This design was run with a modified .lib file in place of the original IHP SG13G2 PDK's. Gate delays, capacitances and power were changed (see the excerpt below), so these are not the results of the original IHP SG13G2. The PDK's .lef, .gds and wire RC files are unchanged.

[config.mk]
export PLATFORM = ihp-sg13g2
export DESIGN_NAME = arith_mult_karatsuba_arb
export DESIGN_NICKNAME = d
export VERILOG_FILES = /design/src/rtl/arith_mult_karatsuba_arb.sv
export SDC_FILE = /design/constraint.sdc
export NUM_CORES = 1
export LEC_CHECK = 0
export BUFFER_PORTS_ARGS = -buffer_cell sg13g2_buf_2
export CAP_MARGIN = 20
export CORE_MARGIN = 24
export CORE_UTILIZATION = 40
export CTS_BUF_LIST = sg13g2_buf_4
export CTS_CLUSTER_DIAMETER = 50
export DETAILED_ROUTE_END_ITERATION = 7
export LIB_FILES = /design/modified/sg13g2_stdcell_typ_1p20V_25C.lib
export PLACE_DENSITY = 0.7
export SLEW_MARGIN = 10
export SYNTH_ARGS = -nofsm -noshare
export SYNTH_HDL_FRONTEND = slang
export SYNTH_SLANG_ARGS = --single-unit
[constraint.sdc]
create_clock -name clk -period 2.5 [get_ports clk]
set_input_delay 0.5 -clock clk [delete_from_list [all_inputs] [get_ports clk]]
set_output_delay 0.5 -clock clk [all_outputs]
set_load 0.05 [all_outputs]
[src/rtl/arith_mult_karatsuba_arb.sv]
// -----------------------------------------------------------------------------
// arith_mult_karatsuba_arb
//
// Round-robin arbiter that shares one pipelined Karatsuba multiplier between
// NB_REQ requesters. It accepts operand pairs, drives the multiplier input and
// carries each requester's id along a tracker that matches the multiplier
// pipeline depth. Each product goes back only to the requester that issued it.
// Multi-beat bursts lock the arbiter onto one requester until the last beat.
//
// Handshake: a beat from requester i transfers in any cycle where
// req_vld[i] & req_rdy[i] is high. req_rdy is one-hot or zero. It depends
// combinationally on req_vld and never on the multiplier output. Responses
// (rsp_avail) have no backpressure.
//
// Parameters:
//   OP_W         operand width; the product is 2*OP_W bits.
//   NB_REQ       number of requesters (2..16).
//   MULT_LATENCY multiplier latency, from input avail to output avail.
//
// Ports:
//   clk, s_rst_n            clock, synchronous active-low reset
//   req_a, req_b            operands per requester (NB_REQ*OP_W each)
//   req_last                last beat of a burst (1 = single beat)
//   req_vld / req_rdy       request handshake per requester
//   mult_a, mult_b          registered multiplier operands
//   mult_avail              multiplier input valid
//   mult_z, mult_z_avail    multiplier product and product valid
//   rsp_z, rsp_avail        registered product and one-hot destination
//   busy                    ops in flight or arbiter locked (registered)
//   err_seq                 pulse when mult_z_avail disagrees with the tracker
//
// Optional feature macro: ARITH_MULT_KARATSUBA_ARB_IN_PIPE_EN
//   When defined, mult_z/mult_z_avail are registered before use and the
//   tracker grows by one stage. End-to-end latency is MULT_LATENCY+3
//   instead of MULT_LATENCY+2.
// -----------------------------------------------------------------------------
module arith_mult_karatsuba_arb #(
    parameter int OP_W         = 64,
    parameter int NB_REQ       = 4,
    parameter int MULT_LATENCY = 5
) (
    input  logic                     clk,
    input  logic                     s_rst_n,
    input  logic [NB_REQ*OP_W-1:0]   req_a,
    input  logic [NB_REQ*OP_W-1:0]   req_b,
    input  logic [NB_REQ-1:0]        req_last,
    input  logic [NB_REQ-1:0]        req_vld,
    output logic [NB_REQ-1:0]        req_rdy,
    output logic [OP_W-1:0]          mult_a,
    output logic [OP_W-1:0]          mult_b,
    output logic                     mult_avail,
    input  logic [2*OP_W-1:0]        mult_z,
    input  logic                     mult_z_avail,
    output logic [2*OP_W-1:0]        rsp_z,
    output logic [NB_REQ-1:0]        rsp_avail,
    output logic                     busy,
    output logic                     err_seq
);

    localparam int ID_W = $clog2(NB_REQ);

`ifdef ARITH_MULT_KARATSUBA_ARB_IN_PIPE_EN
    localparam int TRK_DEPTH = MULT_LATENCY + 1;
`else
    localparam int TRK_DEPTH = MULT_LATENCY;
`endif

    typedef enum logic {
        ARB  = 1'b0,
        LOCK = 1'b1
    } state_t;

    function automatic logic [NB_REQ-1:0] onehot(input logic [ID_W-1:0] idx);
        logic [NB_REQ-1:0] v;
        v      = '0;
        v[idx] = 1'b1;
        return v;
    endfunction

    state_t            state_q, state_d;
    logic [ID_W-1:0]   ptr_q, ptr_d;
    logic [ID_W-1:0]   owner_q, owner_d;
    logic [ID_W-1:0]   grant;
    logic [ID_W-1:0]   cand;
    logic              grant_found;
    logic [ID_W-1:0]   sel;
    logic [NB_REQ-1:0] rdy;
    logic              accept;
    logic [OP_W-1:0]   a_sel, b_sel;
    logic              last_sel;
    logic [ID_W-1:0]   mult_id;

    logic [TRK_DEPTH-1:0] trk_vld;
    logic [ID_W-1:0]      trk_id [TRK_DEPTH];
    logic                 tail_vld;
    logic [ID_W-1:0]      tail_id;

    logic [2*OP_W-1:0]    z_src;
    logic                 z_avail;

    // Round-robin search: first valid requester starting at ptr+1, wrapping.
    always_comb begin
        grant       = '0;
        grant_found = 1'b0;
        cand        = '0;
        for (int k = 1; k <= NB_REQ; k++) begin
            cand = ID_W'((int'(ptr_q) + k) % NB_REQ);
            if (!grant_found && req_vld[cand]) begin
                grant_found = 1'b1;
                grant       = cand;
            end
        end
    end

    // Ready and selected requester. In LOCK the owner stays ready even when
    // its valid is low, so a gap in the burst does not release the lock.
    always_comb begin
        sel = grant;
        rdy = '0;
        case (state_q)
            ARB: begin
                sel = grant;
                if (grant_found) rdy = onehot(grant);
            end
            LOCK: begin
                sel = owner_q;
                rdy = onehot(owner_q);
            end
            default: begin
                sel = grant;
                rdy = '0;
            end
        endcase
    end

    assign req_rdy = rdy;
    assign accept  = |(req_vld & rdy);

    // Operand / last mux for the selected requester.
    always_comb begin
        a_sel    = '0;
        b_sel    = '0;
        last_sel = 1'b0;
        for (int i = 0; i < NB_REQ; i++) begin
            if (sel == ID_W'(i)) begin
                a_sel    = req_a[i*OP_W +: OP_W];
                b_sel    = req_b[i*OP_W +: OP_W];
                last_sel = req_last[i];
            end
        end
    end

    // Next state.
    always_comb begin
        state_d = state_q;
        ptr_d   = ptr_q;
        owner_d = owner_q;
        if (accept) begin
            if (last_sel) begin
                state_d = ARB;
                ptr_d   = sel;
            end else begin
                state_d = LOCK;
                owner_d = sel;
            end
        end
    end

    always_ff @(posedge clk) begin
        if (!s_rst_n) begin
            state_q <= ARB;
            ptr_q   <= ID_W'(NB_REQ - 1);
            owner_q <= '0;
        end else begin
            state_q <= state_d;
            ptr_q   <= ptr_d;
            owner_q <= owner_d;
        end
    end

    // Multiplier input register; operands hold when nothing is accepted.
    always_ff @(posedge clk) begin
        if (!s_rst_n) begin
            mult_a     <= '0;
            mult_b     <= '0;
            mult_avail <= 1'b0;
            mult_id    <= '0;
        end else begin
            mult_avail <= accept;
            if (accept) begin
                mult_a  <= a_sel;
                mult_b  <= b_sel;
                mult_id <= sel;
            end
        end
    end

`ifdef ARITH_MULT_KARATSUBA_ARB_IN_PIPE_EN
    logic [2*OP_W-1:0] z_q;
    logic              z_avail_q;

    always_ff @(posedge clk) begin
        if (!s_rst_n) begin
            z_q       <= '0;
            z_avail_q <= 1'b0;
        end else begin
            z_q       <= mult_z;
            z_avail_q <= mult_z_avail;
        end
    end

    assign z_src   = z_q;
    assign z_avail = z_avail_q;
`else
    assign z_src   = mult_z;
    assign z_avail = mult_z_avail;
`endif

    // Tracker is fed from the registered multiplier input so its tail lines
    // up with the cycle the product is expected on z_avail.
    always_ff @(posedge clk) begin
        if (!s_rst_n) begin
            trk_vld <= '0;
            for (int i = 0; i < TRK_DEPTH; i++) trk_id[i] <= '0;
        end else begin
            trk_vld[0] <= mult_avail;
            trk_id[0]  <= mult_id;
            for (int i = 1; i < TRK_DEPTH; i++) begin
                trk_vld[i] <= trk_vld[i-1];
                trk_id[i]  <= trk_id[i-1];
            end
        end
    end

    assign tail_vld = trk_vld[TRK_DEPTH-1];
    assign tail_id  = trk_id[TRK_DEPTH-1];

    // Response, sequencing error and busy.
    always_ff @(posedge clk) begin
        if (!s_rst_n) begin
            rsp_z     <= '0;
            rsp_avail <= '0;
            err_seq   <= 1'b0;
            busy      <= 1'b0;
        end else begin
            rsp_avail <= '0;
            err_seq   <= z_avail ^ tail_vld;
            if (z_avail && tail_vld) begin
                rsp_z     <= z_src;
                rsp_avail <= onehot(tail_id);
            end
            busy <= (state_q == LOCK) | accept | mult_avail | (|trk_vld);
        end
    end

endmodule

[ihp-sg13g2_excerpts/config.mk]
# Excerpt of ihp-sg13g2/config.mk
# The design's config.mk overrides what is set with ?=.
export DONT_USE_CELLS += \
sg13g2_lgcp_1 \
sg13g2_sighold \
sg13g2_slgcp_1 \
sg13g2_dfrbp_2
export IO_PLACER_V ?= Metal2
export IO_PLACER_H ?= Metal3
export MIN_ROUTING_LAYER    ?= Metal2
export MAX_ROUTING_LAYER    ?= Metal5
[ihp-sg13g2_excerpts/tech.lef]
# Excerpt of ihp-sg13g2/lef/sg13g2_tech.lef
LAYER Metal1
  TYPE ROUTING ;
  DIRECTION HORIZONTAL ;
  PITCH 0.42 ;
  WIDTH 0.16 ;
END Metal1
LAYER Metal2
  TYPE ROUTING ;
  DIRECTION VERTICAL ;
  PITCH 0.48 ;
  WIDTH 0.20 ;
END Metal2
LAYER Metal3
  TYPE ROUTING ;
  DIRECTION HORIZONTAL ;
  PITCH 0.42 ;
  WIDTH 0.20 ;
END Metal3
LAYER Metal4
  TYPE ROUTING ;
  DIRECTION VERTICAL ;
  PITCH 0.48 ;
  WIDTH 0.20 ;
END Metal4
LAYER Metal5
  TYPE ROUTING ;
  DIRECTION HORIZONTAL ;
  PITCH 0.42 ;
  WIDTH 0.20 ;
END Metal5
# Excerpt of ihp-sg13g2/lef/sg13g2_stdcell.lef
SITE CoreSite
  CLASS CORE ;
  SIZE 0.48 BY 3.78 ;
END CoreSite
[ihp-sg13g2_excerpts/setRC.tcl]
# Excerpt of ihp-sg13g2/setRC.tcl
# kohm/um and pF/um, for estimates until the routed wires are extracted.
set_layer_rc -layer Metal2 -resistance 2.53519E-03 -capacitance 1.69121E-04
set_layer_rc -layer Metal3 -resistance 1.54329E-03 -capacitance 1.82832E-04
set_layer_rc -layer Metal4 -resistance 6.31424E-04 -capacitance 1.66454E-04
set_layer_rc -layer Metal5 -resistance 6.84051E-04 -capacitance 8.57431E-05
set_wire_rc -signal -resistance 2.07259E-03 -capacitance 1.73072E-04
set_wire_rc -clock -resistance 2.48603E-03 -capacitance 1.44812E-04
[ihp-sg13g2_excerpts/modified/cells.lib]
/* modified .lib: these are not the original PDK's values */
/* Excerpt of the modified library that the flow read. It holds, for a selection of cell families,
   the type with the most total area after synthesis of run 1. Some cells of the worst setup path
   after layout of run 1 are included. Some of that path's arcs have their delay table, with only
   the index points near the path's slews and loads. Of an arc's conditions, only those that set its
   delay on the path are kept. The other tables are samples, cut to their first index points. Other
   cells, attributes and tables are omitted. */
/* /design/modified/sg13g2_stdcell_typ_1p20V_25C.lib (modified) */
library (sg13g2_stdcell_typ_1p20V_25C) {
  delay_model : table_lookup;
  capacitive_load_unit (1,pf);
  leakage_power_unit : "1pW";
  time_unit : "1ns";
  voltage_unit : "1V";
  nom_voltage : 1.2;
  power_lut_template (POWER_7x7ds1) {
    variable_1 : input_transition_time;
    variable_2 : total_output_net_capacitance;
  }
  lu_table_template (TIMING_DELAY_7x7ds1) {
    variable_1 : input_net_transition;
    variable_2 : total_output_net_capacitance;
  }
  power_lut_template (passive_POWER_7x1ds1) {
    variable_1 : input_transition_time;
  }
  cell (sg13g2_a21oi_2) {
    area : 14.5152;
    pin (Y) {
      direction : "output";
      function : "!((A1*A2)+B1)";
      max_capacitance : 0.6;
      timing () {
        related_pin : "B1";
        timing_sense : negative_unate;
        timing_type : combinational;
        when : "(A1 * !A2)";
        cell_fall (TIMING_DELAY_7x7ds1) {
          index_1 ("0.0186, 0.0966");
          index_2 ("0.001, 0.0468");
          values ( \
            "0.0338686, 0.124908", \
            "0.0666915, 0.20278" \
          );
        }
      }
    }
    pin (A1) {
      direction : "input";
      capacitance : 0.00523174;
      rise_capacitance : 0.0051823;
      fall_capacitance : 0.00528116;
    }
    pin (A2) {
      direction : "input";
      capacitance : 0.00547225;
      rise_capacitance : 0.00555422;
      fall_capacitance : 0.00539028;
    }
    pin (B1) {
      direction : "input";
      capacitance : 0.0050761;
      rise_capacitance : 0.00520348;
      fall_capacitance : 0.0049487;
    }
  }
  cell (sg13g2_a22oi_1) {
    area : 10.8486;
    cell_leakage_power : 323.555;
    pin (Y) {
      direction : "output";
      function : "!((A1*A2)+(B1*B2))";
      max_capacitance : 0.3;
      internal_power () {
        related_pin : "B2";
        rise_power (POWER_7x7ds1) {
          index_1 ("0.0186, 0.0966, 0.174");
          index_2 ("0.001, 0.0234, 0.039");
          values ( \
            "0.00253527, 0.00277467, 0.00276312", \
            "0.00227583, 0.00255314, 0.00261233", \
            "0.00232717, 0.00253412, 0.00252576" \
          );
        }
      }
    }
    pin (A1) {
      direction : "input";
      capacitance : 0.00279325;
      rise_capacitance : 0.00277251;
      fall_capacitance : 0.00281399;
    }
    pin (A2) {
      direction : "input";
      capacitance : 0.00278612;
      rise_capacitance : 0.00283235;
      fall_capacitance : 0.0027399;
    }
    pin (B1) {
      direction : "input";
      capacitance : 0.00273408;
      rise_capacitance : 0.00285754;
      fall_capacitance : 0.00261063;
    }
    pin (B2) {
      direction : "input";
      capacitance : 0.00271385;
      rise_capacitance : 0.00277091;
      fall_capacitance : 0.0026568;
    }
  }
  cell (sg13g2_and2_1) {
    area : 9.072;
    cell_leakage_power : 172.013;
    pin (X) {
      direction : "output";
      function : "(A*B)";
      max_capacitance : 0.3;
      timing () {
        related_pin : "A";
        timing_sense : positive_unate;
        timing_type : combinational;
        cell_rise (TIMING_DELAY_7x7ds1) {
          index_1 ("0.0186, 0.0966");
          index_2 ("0.001, 0.0234");
          values ( \
            "0.0629826, 0.128328", \
            "0.0935628, 0.159833" \
          );
        }
      }
    }
    pin (A) {
      direction : "input";
      capacitance : 0.00200862;
      rise_capacitance : 0.00201005;
      fall_capacitance : 0.00200718;
    }
    pin (B) {
      direction : "input";
      capacitance : 0.00200353;
      rise_capacitance : 0.00204571;
      fall_capacitance : 0.00196136;
    }
  }
  cell (sg13g2_buf_1) {
    area : 7.2576;
    cell_leakage_power : 145.618;
    pin (X) {
      direction : "output";
      function : "A";
      max_capacitance : 0.3;
      timing () {
        related_pin : "A";
        timing_sense : positive_unate;
        timing_type : combinational;
        cell_rise (TIMING_DELAY_7x7ds1) {
          index_1 ("0.0186, 0.0966, 0.174, 0.3294");
          index_2 ("0.001, 0.0234, 0.039");
          values ( \
            "0.0695813, 0.161441, 0.222447", \
            "0.116164, 0.208919, 0.270025", \
            "0.145303, 0.239091, 0.30008", \
            "0.186071, 0.283786, 0.34466" \
          );
        }
      }
    }
    pin (A) {
      direction : "input";
      capacitance : 0.00196915;
      rise_capacitance : 0.00199468;
      fall_capacitance : 0.00194362;
    }
  }
  cell (sg13g2_buf_2) {
    area : 9.072;
    pin (X) {
      direction : "output";
      function : "A";
      max_capacitance : 0.6;
      timing () {
        related_pin : "A";
        timing_sense : positive_unate;
        timing_type : combinational;
        cell_fall (TIMING_DELAY_7x7ds1) {
          index_1 ("0.0186, 0.0966");
          index_2 ("0.001, 0.0468");
          values ( \
            "0.0854668, 0.171595", \
            "0.13626, 0.224209" \
          );
        }
      }
    }
    pin (A) {
      direction : "input";
      capacitance : 0.00227876;
      rise_capacitance : 0.00231681;
      fall_capacitance : 0.0022407;
    }
  }
  cell (sg13g2_dfrbpq_1) {
    area : 48.9888;
    cell_leakage_power : 740.248;
    pin (Q) {
      direction : "output";
      function : "IQ";
      max_capacitance : 0.3;
    }
    pin (CLK) {
      direction : "input";
      capacitance : 0.00318513;
      rise_capacitance : 0.00341475;
      fall_capacitance : 0.00291724;
      internal_power () {
        rise_power (passive_POWER_7x1ds1) {
          index_1 ("0.0186, 0.0966");
          values ( \
            "0.0115991, 0.0111935" \
          );
        }
      }
    }
    pin (D) {
      direction : "input";
      capacitance : 0.00163256;
      rise_capacitance : 0.00162096;
      fall_capacitance : 0.00164418;
    }
    pin (RESET_B) {
      direction : "input";
      capacitance : 0.00584966;
      rise_capacitance : 0.00586108;
      fall_capacitance : 0.00584014;
    }
    ff (IQ,IQN) {
      clear : "RESET_B'";
      clocked_on : "CLK";
      next_state : "D";
    }
  }
  cell (sg13g2_dfrbpq_2) {
    area : 50.8032;
    pin (Q) {
      direction : "output";
      function : "IQ";
      max_capacitance : 0.6;
      timing () {
        related_pin : "CLK";
        timing_sense : non_unate;
        timing_type : rising_edge;
        cell_rise (TIMING_DELAY_7x7ds1) {
          index_1 ("0.0186, 0.0966");
          index_2 ("0.001, 0.0468");
          values ( \
            "0.232796, 0.332551", \
            "0.284989, 0.384731" \
          );
        }
      }
    }
    pin (CLK) {
      direction : "input";
      capacitance : 0.00319592;
      rise_capacitance : 0.00342593;
      fall_capacitance : 0.00292757;
    }
    pin (D) {
      direction : "input";
      capacitance : 0.00163677;
      rise_capacitance : 0.00162533;
      fall_capacitance : 0.00164823;
    }
    pin (RESET_B) {
      direction : "input";
      capacitance : 0.00590033;
      rise_capacitance : 0.00591224;
      fall_capacitance : 0.0058904;
    }
    ff (IQ,IQN) {
      clear : "RESET_B'";
      clocked_on : "CLK";
      next_state : "D";
    }
  }
  cell (sg13g2_inv_1) {
    area : 5.4432;
    cell_leakage_power : 122.226;
    pin (Y) {
      direction : "output";
      function : "!(A)";
      max_capacitance : 0.3;
      timing () {
        related_pin : "A";
        timing_sense : negative_unate;
        timing_type : combinational;
        cell_rise (TIMING_DELAY_7x7ds1) {
          index_1 ("0.0186, 0.0966");
          index_2 ("0.001, 0.0234, 0.039");
          values ( \
            "0.0213873, 0.0882928, 0.133262", \
            "0.0414267, 0.132474, 0.179236" \
          );
        }
      }
    }
    pin (A) {
      direction : "input";
      capacitance : 0.00283878;
      rise_capacitance : 0.00289001;
      fall_capacitance : 0.00278755;
    }
  }
  cell (sg13g2_mux2_1) {
    area : 18.144;
    cell_leakage_power : 431.093;
    pin (X) {
      direction : "output";
      function : "(!S*A0)+(S*A1)";
      max_capacitance : 0.3;
      timing () {
        related_pin : "A0";
        timing_sense : positive_unate;
        timing_type : combinational;
        cell_rise (TIMING_DELAY_7x7ds1) {
          index_1 ("0.0186, 0.0966, 0.174");
          index_2 ("0.001, 0.0234, 0.039");
          values ( \
            "0.0692086, 0.131073, 0.169959", \
            "0.100319, 0.162475, 0.201445", \
            "0.121489, 0.184428, 0.223523" \
          );
        }
      }
    }
    pin (A0) {
      direction : "input";
      capacitance : 0.00244688;
      rise_capacitance : 0.00248425;
      fall_capacitance : 0.00240951;
    }
    pin (A1) {
      direction : "input";
      capacitance : 0.00253846;
      rise_capacitance : 0.00257567;
      fall_capacitance : 0.00250124;
    }
    pin (S) {
      direction : "input";
      capacitance : 0.00444427;
      rise_capacitance : 0.004485;
      fall_capacitance : 0.00440355;
    }
  }
  cell (sg13g2_nand2_2) {
    area : 10.8864;
    pin (Y) {
      direction : "output";
      function : "!(A*B)";
      max_capacitance : 0.6;
      timing () {
        related_pin : "A";
        timing_sense : negative_unate;
        timing_type : combinational;
        cell_rise (TIMING_DELAY_7x7ds1) {
          index_1 ("0.0186, 0.0966, 0.174");
          index_2 ("0.001, 0.0468");
          values ( \
            "0.0198315, 0.0840923", \
            "0.0378027, 0.125471", \
            "0.0464861, 0.158074" \
          );
        }
      }
    }
    pin (A) {
      direction : "input";
      capacitance : 0.00486471;
      rise_capacitance : 0.00494527;
      fall_capacitance : 0.00478416;
    }
    pin (B) {
      direction : "input";
      capacitance : 0.00497042;
      rise_capacitance : 0.00517851;
      fall_capacitance : 0.00476234;
    }
  }
  cell (sg13g2_nand3_1) {
    area : 9.072;
    cell_leakage_power : 125.546;
    pin (Y) {
      direction : "output";
      function : "!(A*B*C)";
      max_capacitance : 0.3;
      internal_power () {
        related_pin : "C";
        rise_power (POWER_7x7ds1) {
          index_1 ("0.0186, 0.0966");
          index_2 ("0.001, 0.0234");
          values ( \
            "0.00207225, 0.00208275", \
            "0.00188518, 0.00198874" \
          );
        }
      }
    }
    pin (A) {
      direction : "input";
      capacitance : 0.0025054;
      rise_capacitance : 0.00253669;
      fall_capacitance : 0.00247411;
    }
    pin (B) {
      direction : "input";
      capacitance : 0.00261826;
      rise_capacitance : 0.00270997;
      fall_capacitance : 0.00252654;
    }
    pin (C) {
      direction : "input";
      capacitance : 0.00259188;
      rise_capacitance : 0.00269722;
      fall_capacitance : 0.00248654;
    }
  }
  cell (sg13g2_nor2_2) {
    area : 10.8864;
    pin (Y) {
      direction : "output";
      function : "!(A+B)";
      max_capacitance : 0.3;
      timing () {
        related_pin : "A";
        timing_sense : negative_unate;
        timing_type : combinational;
        cell_fall (TIMING_DELAY_7x7ds1) {
          index_1 ("0.0186, 0.0966");
          index_2 ("0.001, 0.0234, 0.039");
          values ( \
            "0.027428, 0.0589476, 0.0793333", \
            "0.0567123, 0.106681, 0.13188" \
          );
        }
      }
    }
    pin (A) {
      direction : "input";
      capacitance : 0.00504889;
      rise_capacitance : 0.00500911;
      fall_capacitance : 0.00508866;
    }
    pin (B) {
      direction : "input";
      capacitance : 0.00487576;
      rise_capacitance : 0.00500347;
      fall_capacitance : 0.00474803;
    }
  }
  cell (sg13g2_nor2b_1) {
    area : 9.072;
    cell_leakage_power : 161.52;
    pin (Y) {
      direction : "output";
      function : "!(A+!B_N)";
      max_capacitance : 0.3;
    }
    pin (A) {
      direction : "input";
      capacitance : 0.00254343;
      rise_capacitance : 0.00260772;
      fall_capacitance : 0.00247913;
    }
    pin (B_N) {
      direction : "input";
      capacitance : 0.00197136;
      rise_capacitance : 0.00199763;
      fall_capacitance : 0.00194509;
    }
  }
  cell (sg13g2_o21ai_1) {
    area : 9.072;
    cell_leakage_power : 210.222;
    pin (Y) {
      direction : "output";
      function : "!((A1+A2)*B1)";
      max_capacitance : 0.3;
      timing () {
        related_pin : "A1";
        timing_sense : negative_unate;
        timing_type : combinational;
        cell_rise (TIMING_DELAY_7x7ds1) {
          index_1 ("0.0186, 0.0966");
          index_2 ("0.001, 0.0234, 0.039");
          values ( \
            "0.070852, 0.237045, 0.350843", \
            "0.101069, 0.271394, 0.385492" \
          );
        }
      }
    }
    pin (A1) {
      direction : "input";
      capacitance : 0.00310183;
      rise_capacitance : 0.00318705;
      fall_capacitance : 0.00301661;
    }
    pin (A2) {
      direction : "input";
      capacitance : 0.00307335;
      rise_capacitance : 0.00324534;
      fall_capacitance : 0.00290137;
    }
    pin (B1) {
      direction : "input";
      capacitance : 0.00295286;
      rise_capacitance : 0.00303565;
      fall_capacitance : 0.00287007;
    }
  }
  cell (sg13g2_or4_1) {
    area : 14.5152;
    cell_leakage_power : 166.306;
    pin (X) {
      direction : "output";
      function : "(A+B+C+D)";
      max_capacitance : 0.3;
      timing () {
        related_pin : "B";
        timing_sense : positive_unate;
        timing_type : combinational;
        cell_fall (TIMING_DELAY_7x7ds1) {
          index_1 ("0.0966, 0.174");
          index_2 ("0.001, 0.0234");
          values ( \
            "0.272285, 0.386373", \
            "0.298231, 0.413118" \
          );
        }
      }
    }
    pin (A) {
      direction : "input";
      capacitance : 0.00217379;
      rise_capacitance : 0.00218486;
      fall_capacitance : 0.00216273;
    }
    pin (B) {
      direction : "input";
      capacitance : 0.00209761;
      rise_capacitance : 0.00212709;
      fall_capacitance : 0.00206813;
    }
    pin (C) {
      direction : "input";
      capacitance : 0.00207009;
      rise_capacitance : 0.00211291;
      fall_capacitance : 0.00202727;
    }
    pin (D) {
      direction : "input";
      capacitance : 0.00200112;
      rise_capacitance : 0.00208872;
      fall_capacitance : 0.00191353;
    }
  }
  cell (sg13g2_tiehi) {
    area : 7.2576;
    cell_leakage_power : 65.6147;
    pin (L_HI) {
      direction : "output";
      function : "1";
    }
  }
  cell (sg13g2_xnor2_1) {
    area : 14.5152;
    cell_leakage_power : 401.22;
    pin (Y) {
      direction : "output";
      function : "!(A^B)";
      max_capacitance : 0.3;
      timing () {
        related_pin : "A";
        timing_sense : non_unate;
        timing_type : combinational;
        cell_rise (TIMING_DELAY_7x7ds1) {
          index_1 ("0.0186, 0.0966");
          index_2 ("0.001, 0.0234, 0.039");
          values ( \
            "0.0565719, 0.193872, 0.287401", \
            "0.0852153, 0.227326, 0.321234" \
          );
        }
      }
    }
    pin (A) {
      direction : "input";
      capacitance : 0.0053407;
      rise_capacitance : 0.00537223;
      fall_capacitance : 0.00530917;
    }
    pin (B) {
      direction : "input";
      capacitance : 0.00483389;
      rise_capacitance : 0.00485413;
      fall_capacitance : 0.00481366;
    }
  }
}
# results with the modified .lib
# The excerpt's cells in the synthesized netlist of run 1
[synth_cell_usage]
columns = ["cell", "count", "area_um2"]
rows = [
  ["dfrbpq_1", 285, 13961.8],
  ["a22oi_1", 386, 4187.6],
  ["nand3_1", 388, 3519.9],
  ["a21oi_2", 99, 1437.0],
  ["o21ai_1", 136, 1233.8],
  ["nor2b_1", 131, 1188.4],
  ["buf_1", 149, 1081.4],
  ["inv_1", 135, 734.8],
  ["buf_2", 63, 571.5],
  ["and2_1", 18, 163.3],
  ["or4_1", 2, 29.0],
  ["mux2_1", 1, 18.1],
  ["xnor2_1", 1, 14.5],
  ["tiehi", 1, 7.3],
  ["other types (20)", 549, 5622.8],
  ["total", 2344, 33771.4],
]

# Slew, load and delay along the final worst setup path of run 1
# With extracted wires. A load is pins plus wire; the timer also models wire resistance, so a delay can differ from the table's value at that load.
[layout_launch]
kind = "reg2out"
launch_clk_at_ns = 0.6268
[layout_arcs]
columns = ["cell", "pins", "edge_in_out", "wire_delay_in_ns", "input_transition_ns", "fanout", "load_cap_pF", "cell_delay_ns"]
rows = [
  ["dfrbpq_2", "CLK -> Q", "rise -> rise", 0.0000, 0.0768, 3, 0.0224, 0.3181],
  ["buf_1", "A -> X", "rise -> rise", 0.0002, 0.0798, 3, 0.0174, 0.1739],
  ["buf_1", "A -> X", "rise -> rise", 0.0002, 0.1110, 2, 0.0113, 0.1641],
  ["a21oi_2", "B1 -> Y", "rise -> fall", 0.0001, 0.0786, 3, 0.0151, 0.0977],
  ["or4_1", "B -> X", "fall -> fall", 0.0001, 0.1117, 2, 0.0100, 0.3231],
  ["buf_2", "A -> X", "fall -> fall", 0.0001, 0.0823, 3, 0.0167, 0.1569],
  ["nand2_2", "A -> Y", "fall -> rise", 0.0003, 0.0546, 3, 0.0308, 0.0765],
  ["buf_1", "A -> X", "rise -> rise", 0.0008, 0.1126, 1, 0.0061, 0.1435],
  ["nor2_2", "A -> Y", "rise -> fall", 0.0001, 0.0520, 1, 0.0099, 0.0557],
  ["buf_8", "A -> X", "fall -> fall", 0.0001, 0.0367, 1, 0.0650, 0.1310],
]
[layout_capture]
arrival_ns = 2.2712
required_ns = 2.0000
path_slack_ns = -0.2712

# results with the modified .lib
==> results of run 1 <==
area by class of cell:
cell class	instances	area (µm²)	area share, %
Tie cell	285	2070	4.35
Multi-Input combinational cell	1650	16100	33.9
Timing Repair Buffer	1452	13300	28.0
Inverter	135	737	1.55
Sequential cell	285	14000	29.3
Clock buffer	71	1030	2.16
Clock inverter	28	341	0.717
tightest hold or removal path, stage by stage:
cell and delay, ns:
sg13g2_buf_2 0.10, sg13g2_nand3_1 0.06, sg13g2_nor3_1 0.04
registers in the layout, summed over array words and instances, names as in the netlist:
signal / count
mult_avail: 1
state_q: 1
mult_a: 64
mult_b: 64
err_seq: 1
busy: 1
owner_q: 2
trk_id: 10
ptr_q: 2
trk_vld: 5
mult_id: 2
rsp_z: 128
rsp_avail: 4
path summary, 6_finish.rpt:
check	start	endpoint	slack [ns]
min	mult_z_avail	rsp_avail[0]	0.11
max reg2reg	ptr_q[1]	owner_q[0]	-0.03
max	ptr_q[1]	req_rdy[3]	-0.27
min reg2reg	trk_id[0][4]	trk_id[0][6]	0.34
logic make-up after synthesis:
logic type	share of synthesized area, %
multiplexers	0.0537
buffers and inverters	11.2
other	0.0215
XOR/XNOR	0.0430
AND/OR/NAND/NOR	25.6
AO/OA/AOI/OAI	21.8
flip-flops	41.3
stage by stage:
| stage | worst slack [ns] | TNS, ns | util (%) | instances |
|---|---|---|---|---|
| 6_report | -0.271 | -0.926 | 57.1 | 3906 |
| 5_1_grt | -0.486 | -5.01 | 57.1 | 3906 |
| 4_1_cts | -0.311 | -1.29 | 56.1 | 3899 |
| 3_5_place_dp | -0.391 | -33.56 | 54.0 | 3782 |
| 3_3_place_gp | -0.367 | -28.06 | 54.0 | 3782 |
| 2_1_floorplan | -0.0459 | -0.0919 | - | 2628 |
what timing repair did:
action                                 CTS  global route
endpoints found under the hold margin    0             0
setup endpoints to repair               43           138
resized for setup                       35           144
pin swaps                                7            21
setup buffers                           18             8
per-layer routing:
layer | GRT usage [%] | up-vias | wire length [µm] | share of wire (%)
Metal3 | 26.7 | 1009 | 68600 | 50
Metal5 | 0.188 | - | 794 | 0.58
Metal4 | 0.646 | 36 | 7210 | 5.3
Metal1 | - | 11500 | - | -
Metal2 | 31.6 | 11000 | 59500 | 44
layout by cell type (no fill, tap or decap), types with 10 or more instances in the layout:
cell type        count
sg13g2_tiehi       285
sg13g2_a21oi_1      34
sg13g2_a21oi_2     107
sg13g2_nand4_1     132
sg13g2_nand2_1     265
sg13g2_buf_2      1036
sg13g2_inv_1       134
sg13g2_buf_1       352
sg13g2_dfrbpq_1    282
sg13g2_buf_8        40
sg13g2_inv_2        11
sg13g2_buf_4        92
sg13g2_nor2b_1     131
sg13g2_and2_1       18
sg13g2_o21ai_1     136
sg13g2_nand3_1     388
sg13g2_a22oi_1     386
sg13g2_inv_8        10
power by group through the flow:
stage               Combinational, mW  Clock [mW]  Sequential [mW]
finish                           12.2        2.25             8.50
global route                     13.2        2.46             8.57
CTS                              11.4        2.26             8.50
detailed placement               11.1           0             8.66
global placement                 11.0           0             8.62
floorplan                        6.13           0             10.1
==> reports/qor.tcl, run 1 <==
set qor(critical_path_s_most_frequent_cell) {sg13g2_buf_1}
set qor(die_w_um) 339
set qor(num-nets-final) 4521
set qor(cts-hold-fix-buffers) 0
set qor(internal_power_mw) 13.0
set qor(grt_max_degree) 9
set qor(worst_path_max_delay_cell) {sg13g2_dfrbpq_2}
set qor(wire_per_inst_um) 34.8
set qor(synth.yosys.seq_area_share_pct) 41.3
set qor(failed_checks) {negative setup slack}
set qor(start_util_pct) 40.5
set qor(ios) 918
set qor(rsz0062_at_grt) {true}
set qor(synth_flop_cell) {sg13g2_dfrbpq_1}
set qor(post_synthesis_cells) 2344
set qor(sw_frac_of_total_pct) 43.6
set qor(max_slew_vio_count) 0
set qor(crit_buf_inv) 5
set qor(cts-root-to-sink-buffers) 3
set qor(worst-path-stages) 9
set qor(timing.reg2reg.worst_path_depth) 12
set qor(grt_usage_pct) 14.7
set qor(layout_worst_path_cycle_share_pct) 111
set qor(timing.max_slew.rel_slack_pct) 85.1
set qor(power.ir.vdd_worst_uv) 26500
set qor(hold_viol_final) 0
set qor(timing.critical_path.arrival_ns) 2.27
set qor(grt_overflow) 0
set qor(ys_warn_count) 2
set qor(path_max_fanout) 3
set qor(required_ns) 2.00
set qor(dr.pass1.iters) 5
set qor(critical_path.endpoint_type) {output port}
set qor(netlist_area_um2) 33800
set qor(p_total_mw) 23.0
set qor(power.share.sequential_pct) 37.0
set qor(fanout_violations) 0
set qor(fin_crit_ns) 2.77
set qor(clk_pin_slew_worst_paths_ns) 0.08
set qor(max_stage_delay_ns) 0.32
set qor(grt_first_pass_wirelength_um) 189000
set qor(syn_to_final_growth_pct) 40.9
set qor(rows) 76
set qor(power.switching_mw) 10.0
set qor(cts_tree) {built}
set qor(remaining_drc_errors) 0
set qor(clk_latency_ns) 0.64
set qor(insertedDiodeCount) 0
set qor(cts_max_level) 3
set qor(fin_worst_skew_ns) 0.0261
set qor(cpLargestDelayFamily) {buffers and inverters}
set qor(timing_worst_setup_path_type) {reg2out}
set qor(worstHoldPathCells) 3
set qor(cellPowerDensity_nw_per_um2) 482
set qor(dp.final_hpwl_um) 117000
set qor(grt_pass1_vias) 23500
set qor(n_fill_cell) 4858
set qor(drive_gt1_share_pct) 33.9
set qor(route.antenna.remaining_nets) 0
set qor(cts_inserted_buffers) 61
set qor(timing.critical_path.cells) {buf_1, buf_1, a21oi_2, or4_1, buf_2, nand2_2, buf_1, nor2_2, buf_8}
set qor(viasPerCell) 6.03
set qor(combinationalPowerShare_pct) 53.2
set qor(ys_top_cells_by_area) {sg13g2_dfrbpq_1 41%, sg13g2_a22oi_1 12%, sg13g2_nand3_1 10%}
set qor(tightestPinTransition_ns) 0.373
set qor(postSynthRegisterBits) 285
set qor(outcome) {complete, but fails checks}
set qor(p_clk_share_pct) 9.8
set qor(dieArea_um2) 115000
set qor(synth.top_cell.area_share_pct) 41.3
set qor(cts.sinks) 285
set qor(number_of_antenna_violations_at_the_first_check_in_global_routing) 1
set qor(cellLeakagePower_nw) 3060
set qor(final.setup.worst_slack_ns) -0.271
set qor(synth_largest_area_cell) {sg13g2_dfrbpq_1}
set qor(achievable-frequency_mhz) 361
set qor(finalSetupViolations) 8
set qor(worst_hold_path_type) {in2reg}
set qor(chipHeight_um) 339
set qor(synthTopCellsByCount) {388 x sg13g2_nand3_1, 386 x sg13g2_a22oi_1, 285 x sg13g2_dfrbpq_1, 268 x sg13g2_nand2_1, 149 x sg13g2_buf_1}
set qor(vias) 23500
set qor(syn-mean-instance-area_um2) 14.4
set qor(core_area_um2) 83400
set qor(finish.instance_area_um2) 47600
set qor(maxCapViolCount) 0
set qor(placement.io_buffers) 917
set qor(ys_types) 34
set qor(postPlaceCellArea_um2) 45100
set qor(drt_wl_total_um) 136000
set qor(finalWeightedCongestion) 0.684
set qor(timing.critical_path.from_type) {flip-flop}
set qor(timing.hold.ws_ns) 0.110
set qor(yosysMostFrequentCell) {sg13g2_nand3_1}
set qor(iter_0_drt_violations) 1899
set qor(n_tap_cell) 0
set qor(cts_root_buf) {sg13g2_buf_4}
Power figures use the tool's default switching activity.
==> run 2, diff against run 1 <==
- CORE_ASPECT_RATIO: not set -> 0.75
- clock period: 2.5 -> 3.1 ns (I/O delays scaled with it)
# results with the modified .lib
==> run 2 against run 1 <==
The flow now finishes without violations; clock power shrank 23%; first-iteration DRC count rose by 16%; clock-buffer cell count is 9 lower; core utilization fell by 1.8 points; sequential power is 19% lower; largest power group unchanged; final cell count down 3.2%; clock skew rose by 0.0047 ns; combinational power shrank 28%.
==> reports/qor.tcl, run 2 (same netlist as run 1, synthesis figures left out) <==
set qor(viasPerCell) 6.35
set qor(sw_frac_of_total_pct) 44.8
set qor(wire_per_inst_um) 36.1
set qor(final_core_util_pct) 55.3
set qor(cellLeakagePower_nw) 3080
set qor(sum_of_negative_setup_slack_ns) 0
set qor(timing_worst_setup_path_type) {reg2out}
set qor(layout.cells.most_common) {sg13g2_buf_2}
set qor(cts.sinks) 285
set qor(dp.final_hpwl_um) 119000
set qor(layout.cells.most_common_list) {962 x sg13g2_buf_2, 388 x sg13g2_nand3_1, 386 x sg13g2_a22oi_1}
set qor(finalWeightedCongestion) 0.640
set qor(cts_tree) {built}
set qor(start_util_pct) 41.0
set qor(vias) 24000
set qor(clk_pin_slew_worst_paths_ns) 0.08
set qor(layout_top_registers) {rsp_z x128, mult_a x64, mult_b x64}
set qor(cts_inserted_buffers) 57
set qor(cts_max_level) 3
set qor(remaining_drc_errors) 0
set qor(drive_gt1_share_pct) 30.7
set qor(rows) 65
set qor(largest_register_ff_count) 128
set qor(grt_max_degree) 9
set qor(timing.max_slew.rel_slack_pct) 60.4
set qor(route.antenna.remaining_nets) 0
set qor(p_clk_share_pct) 10.0
set qor(hold_viol_final) 0
set qor(worst_hold_path_type) {in2reg}
set qor(number_of_antenna_violations_at_the_first_check_in_global_routing) 0
set qor(outcome) {finished clean}
set qor(combinationalPowerShare_pct) 50.7
set qor(clk_latency_ns) 0.65
set qor(fin_crit_ns) 2.96
set qor(internal_power_mw) 9.63
set qor(insertedDiodeCount) 0
set qor(grt_overflow) 0
set qor(maxCapViolCount) 0
set qor(ios) 918
set qor(regMostFlops) {rsp_z}
set qor(max_slew_vio_count) 0
set qor(iter_0_drt_violations) 2212
set qor(cts_root_buf) {sg13g2_buf_4}
set qor(num-nets-final) 4405
set qor(cellPowerDensity_nw_per_um2) 383
set qor(grt_usage_pct) 14.7
set qor(finalSetupViolations) 0
set qor(critical_path.endpoint_type) {output port}
set qor(flop2flop_setup_slack_ns) 0.19
set qor(tightestPinTransition_ns) 0.993
set qor(placement.io_buffers) 917
set qor(power.ir.vdd_worst_uv) 38100
set qor(grt_pass1_vias) 23300
set qor(n_tap_cell) 0
set qor(layout_worst_path_cycle_share_pct) 95.3
set qor(power.share.sequential_pct) 39.4
set qor(syn_to_final_growth_pct) 34.8
set qor(path_max_fanout) 8
set qor(required_ns) 2.48
set qor(drt_wl_total_um) 137000
set qor(chipHeight_um) 300
set qor(die_w_um) 384
set qor(fin_worst_skew_ns) 0.0308
set qor(timing.critical_path.arrival_ns) 2.34
set qor(cts-root-to-sink-buffers) 3
set qor(grt_first_pass_wirelength_um) 190000
set qor(dieArea_um2) 115000
set qor(timing.critical_path.from_type) {flip-flop}
set qor(power.switching_mw) 7.81
set qor(core_area_um2) 82400
set qor(fanout_violations) 0
set qor(dr.pass1.iters) 5
set qor(achievable-frequency_mhz) 338
==> run 2: cell type report <==
| cell class | count | area (µm²) |
|---|---|---|
| multi-input combinational | 1650 | 16000 |
| clock inverter | 25 | 323 |
| clock buffer | 62 | 900 |
| inverter | 135 | 735 |
| timing repair buffer | 1340 | 11500 |
| tie | 285 | 2070 |
| sequential | 285 | 14000 |
| fill | 4814 | 36900 |
==> run 2: worst max-delay path, stage by stage, from the launching register on <==
cell	delay (ns)
sg13g2_dfrbpq_2	0.35
sg13g2_buf_1	0.17
sg13g2_o21ai_1	0.09
sg13g2_a21o_1	0.26
sg13g2_a21o_2	0.29
sg13g2_buf_2	0.21
sg13g2_nor2_1	0.12
sg13g2_buf_4	0.22
==> run 2: power groups by stage <==
stage | logic (mW) | clock network, mW | registers, mW
after floorplan | 4.94 | 0 | 8.16
after global placement | 8.49 | 0 | 6.97
after detailed placement | 8.68 | 0 | 7.00
after CTS | 8.72 | 1.75 | 6.87
after global routing | 9.68 | 1.91 | 6.93
final | 8.84 | 1.74 | 6.87
==> run 2: final timing paths <==
check                             startpoint           end  cells after the start
worst min register to register  trk_id[0][2]  trk_id[0][4]                      1
worst max-delay path                ptr_q[0]    req_rdy[3]                      7
worst max register to register       state_q    mult_b[63]                     14
worst min-delay path              mult_z[76]     rsp_z[76]                      3
==> run 2: timing repair <==
action                     4_1_cts  5_1_grt
setup endpoints to repair        2        3
setup buffers                    1        4
resized for setup                2       10
hold endpoints to repair         0        0
hold buffers                     0        0
pin swaps                        1        1
==> run 2: stage by stage <==
step | area, µm² | hold WS, ns | std cells | power (mW) | worst slack (ns)
6_report | 45600 | 0.236 | 3782 | 17.4 | 0.144
4_1_cts | 45500 | 0.179 | 3778 | 17.3 | 0.0333
3_3_place_gp | 44200 | 0.326 | 3690 | 15.5 | -0.0591
2_1_floorplan | 35800 | 0.320 | 2628 | 13.1 | 0.314
5_1_grt | 45600 | 0.132 | 3782 | 18.5 | -0.0375
3_5_place_dp | 44200 | 0.325 | 3690 | 15.7 | -0.211
==> run 2: per-layer routing <==
layer,routed length [µm],vias to the layer above,track usage [%]
Metal5,105,-,0
Metal1,-,11300,-
Metal2,69800,11200,37.2
Metal3,54900,1479,21.4
Metal4,11900,24,1.95
==> run 3, diff against run 2 <==
- CTS_BUF_LIST: sg13g2_buf_4 -> not set
- SLEW_MARGIN: 10 -> not set
# results with the modified .lib
==> run 3 against run 2 <==
Sequential cell count stayed put; combinational power hardly changed; clock skew is 0.015 ns lower.
==> reports/qor.tcl, run 3 (same netlist as run 1, synthesis figures left out) <==
set qor(dieArea_um2) 115000
set qor(cts-root-to-sink-buffers) 3
set qor(num-nets-final) 4403
set qor(flop2flop_setup_slack_ns) 0.37
set qor(timing.critical_path.from_type) {input pin}
set qor(iter_0_drt_violations) 2386
set qor(fanout_violations) 0
set qor(achievable-frequency_mhz) 349
set qor(layout_top_registers) {rsp_z x128, mult_a x64, mult_b x64}
set qor(cts_root_buf) {sg13g2_buf_16}
set qor(cellPowerDensity_nw_per_um2) 408
set qor(cts.sinks) 285
set qor(die_w_um) 384
set qor(finish.instance_area_um2) 47600
set qor(dr.pass1.iters) 5
set qor(grt_overflow) 0
set qor(vias) 24200
set qor(placement.io_buffers) 917
set qor(core_area_um2) 82400
set qor(layout.cells.most_common_list) {962 x sg13g2_buf_2, 388 x sg13g2_nand3_1, 386 x sg13g2_a22oi_1}
set qor(wire_per_inst_um) 36.3
set qor(dp.final_hpwl_um) 119000
set qor(worst_path_max_delay_cell) {sg13g2_a21o_2}
set qor(maxCapViolCount) 0
set qor(fin_crit_ns) 2.87
set qor(cts_max_level) 3
set qor(route.antenna.remaining_nets) 0
set qor(power.ir.vdd_worst_uv) 27800
set qor(number_of_antenna_violations_at_the_first_check_in_global_routing) 0
set qor(cellLeakagePower_nw) 3030
set qor(timing.critical_path.cells) {buf_2, buf_1, or3_1, a21o_1, a21o_2, buf_2, nor2_1, buf_2}
set qor(timing_worst_setup_path_type) {in2out}
set qor(n_fill_cell) 4635
set qor(remaining_drc_errors) 0
set qor(metal3_length_um) 55000
set qor(viasPerCell) 6.39
set qor(layout.cells.most_common) {sg13g2_buf_2}
set qor(hold_viol_final) 0
set qor(largest_register_ff_count) 128
set qor(chipHeight_um) 300
set qor(max_stage_delay_ns) 0.27
set qor(n_tap_cell) 0
set qor(postPlaceCellArea_um2) 44200
set qor(regMostFlops) {rsp_z}
set qor(timing.critical_path.arrival_ns) 2.25
set qor(max_slew_vio_count) 0
set qor(layout_worst_path_cycle_share_pct) 92.5
set qor(rsz0062_at_grt) {false}
set qor(finalSetupViolations) 0
set qor(critical_path.endpoint_type) {output port}
set qor(start_util_pct) 41.0
set qor(critical_path_s_most_frequent_cell) {sg13g2_buf_2}
set qor(required_ns) 2.48
set qor(cts_inserted_buffers) 57
set qor(tightestPinTransition_ns) 0.936
set qor(timing.max_slew.rel_slack_pct) 62.7
set qor(cts_tree) {built}
set qor(clk_pin_slew_worst_paths_ns) 0.04
set qor(grt_first_pass_wirelength_um) 192000
set qor(final.setup.worst_slack_ns) 0.232
set qor(insertedDiodeCount) 0
set qor(grt_pass1_vias) 23400
set qor(drive_gt1_share_pct) 30.5
set qor(ios) 918
set qor(p_total_mw) 19.4
set qor(path_max_fanout) 8
set qor(final_core_util_pct) 57.7
set qor(drt_wl_total_um) 137000
set qor(grt_max_degree) 9
set qor(wirelength_metal2_um) 70300
set qor(detailedPlace.worstSlack_ns) -0.211
set qor(routed-wl-metal4_um) 11900
set qor(outcome) {finished clean}
set qor(finalWeightedCongestion) 0.640
set qor(worst_hold_path_type) {reg2reg}
set qor(grt_usage_pct) 14.8
set qor(syn_to_final_growth_pct) 40.8
set qor(clk_latency_ns) 0.41
set qor(fin_worst_skew_ns) 0.0156
set qor(rows) 65
## run 3: changes by cell type in the layout (fill, tap and decap cells not counted), moves of 2 or more
cell,change
sg13g2_dfrbpq_2,-2
sg13g2_inv_4,-3
sg13g2_buf_4,-58
sg13g2_dfrbpq_1,+2
sg13g2_inv_8,-6
sg13g2_buf_16,+66
sg13g2_inv_2,-2
## run 3: through the flow
stage                     TNS, ns  cells  hold slack (ns)
after floorplan                 0   2628            0.320
after global placement     -0.648   3690            0.326
after detailed placement    -6.58   3690            0.325
after CTS                       0   3780            0.335
after global routing            0   3780            0.339
final                           0   3780            0.335
## run 3: area by class of cell
type | count | area (µm²) | share of cell area, %
Sequential cell | 285 | 14000 | 29.4
Multi-Input combinational cell | 1650 | 16000 | 33.7
Clock buffer | 73 | 3110 | 6.55
Tie cell | 285 | 2070 | 4.35
Timing Repair Buffer | 1338 | 11500 | 24.1
Clock inverter | 14 | 167 | 0.351
Inverter | 135 | 735 | 1.54
## run 3: worst paths after layout
check,startpoint,end,cells past startpoint
setup / recovery,req_vld[1],req_rdy[3],8
hold / removal,trk_id[0][2],trk_id[0][4],1
setup reg to reg,ptr_q[1],mult_a[8],10
hold reg to reg,trk_id[0][2],trk_id[0][4],1
## run 3: per-layer routing
layer,vias to the layer above,share of wire [%],global-route usage (%)
Metal3,1475,40,21.4
Metal2,11400,51,37.4
Metal1,11300,-,-
Metal5,-,0.059,0
Metal4,19,8.7,2.11
## run 3: worst max-delay path: cells and delay by family
| kind | cells | cell delay (ns) |
|---|---|---|
| buffers and inverters | 4 | 0.76 |
| AOI/OAI and AO/OA | 2 | 0.52 |
| and+or+nand+nor | 2 | 0.34 |
## run 3: report_power, final
| part | switching, mW | internal, mW | total, mW |
|---|---|---|---|
| Combinational | 6.30 | 2.52 | 8.82 |
| Clock | 1.41 | 2.25 | 3.66 |
| Sequential | 0.387 | 6.54 | 6.93 |
| Total | 8.10 | 11.3 | 19.4 |
## run 3: repair_timing
action / 4_1_cts / 5_1_grt
setup buffers: 3 / 0
setup endpoints to repair: 1 / 2
hold buffers: 0 / 0
pin swaps: 1 / 0
resized for setup: 0 / 3
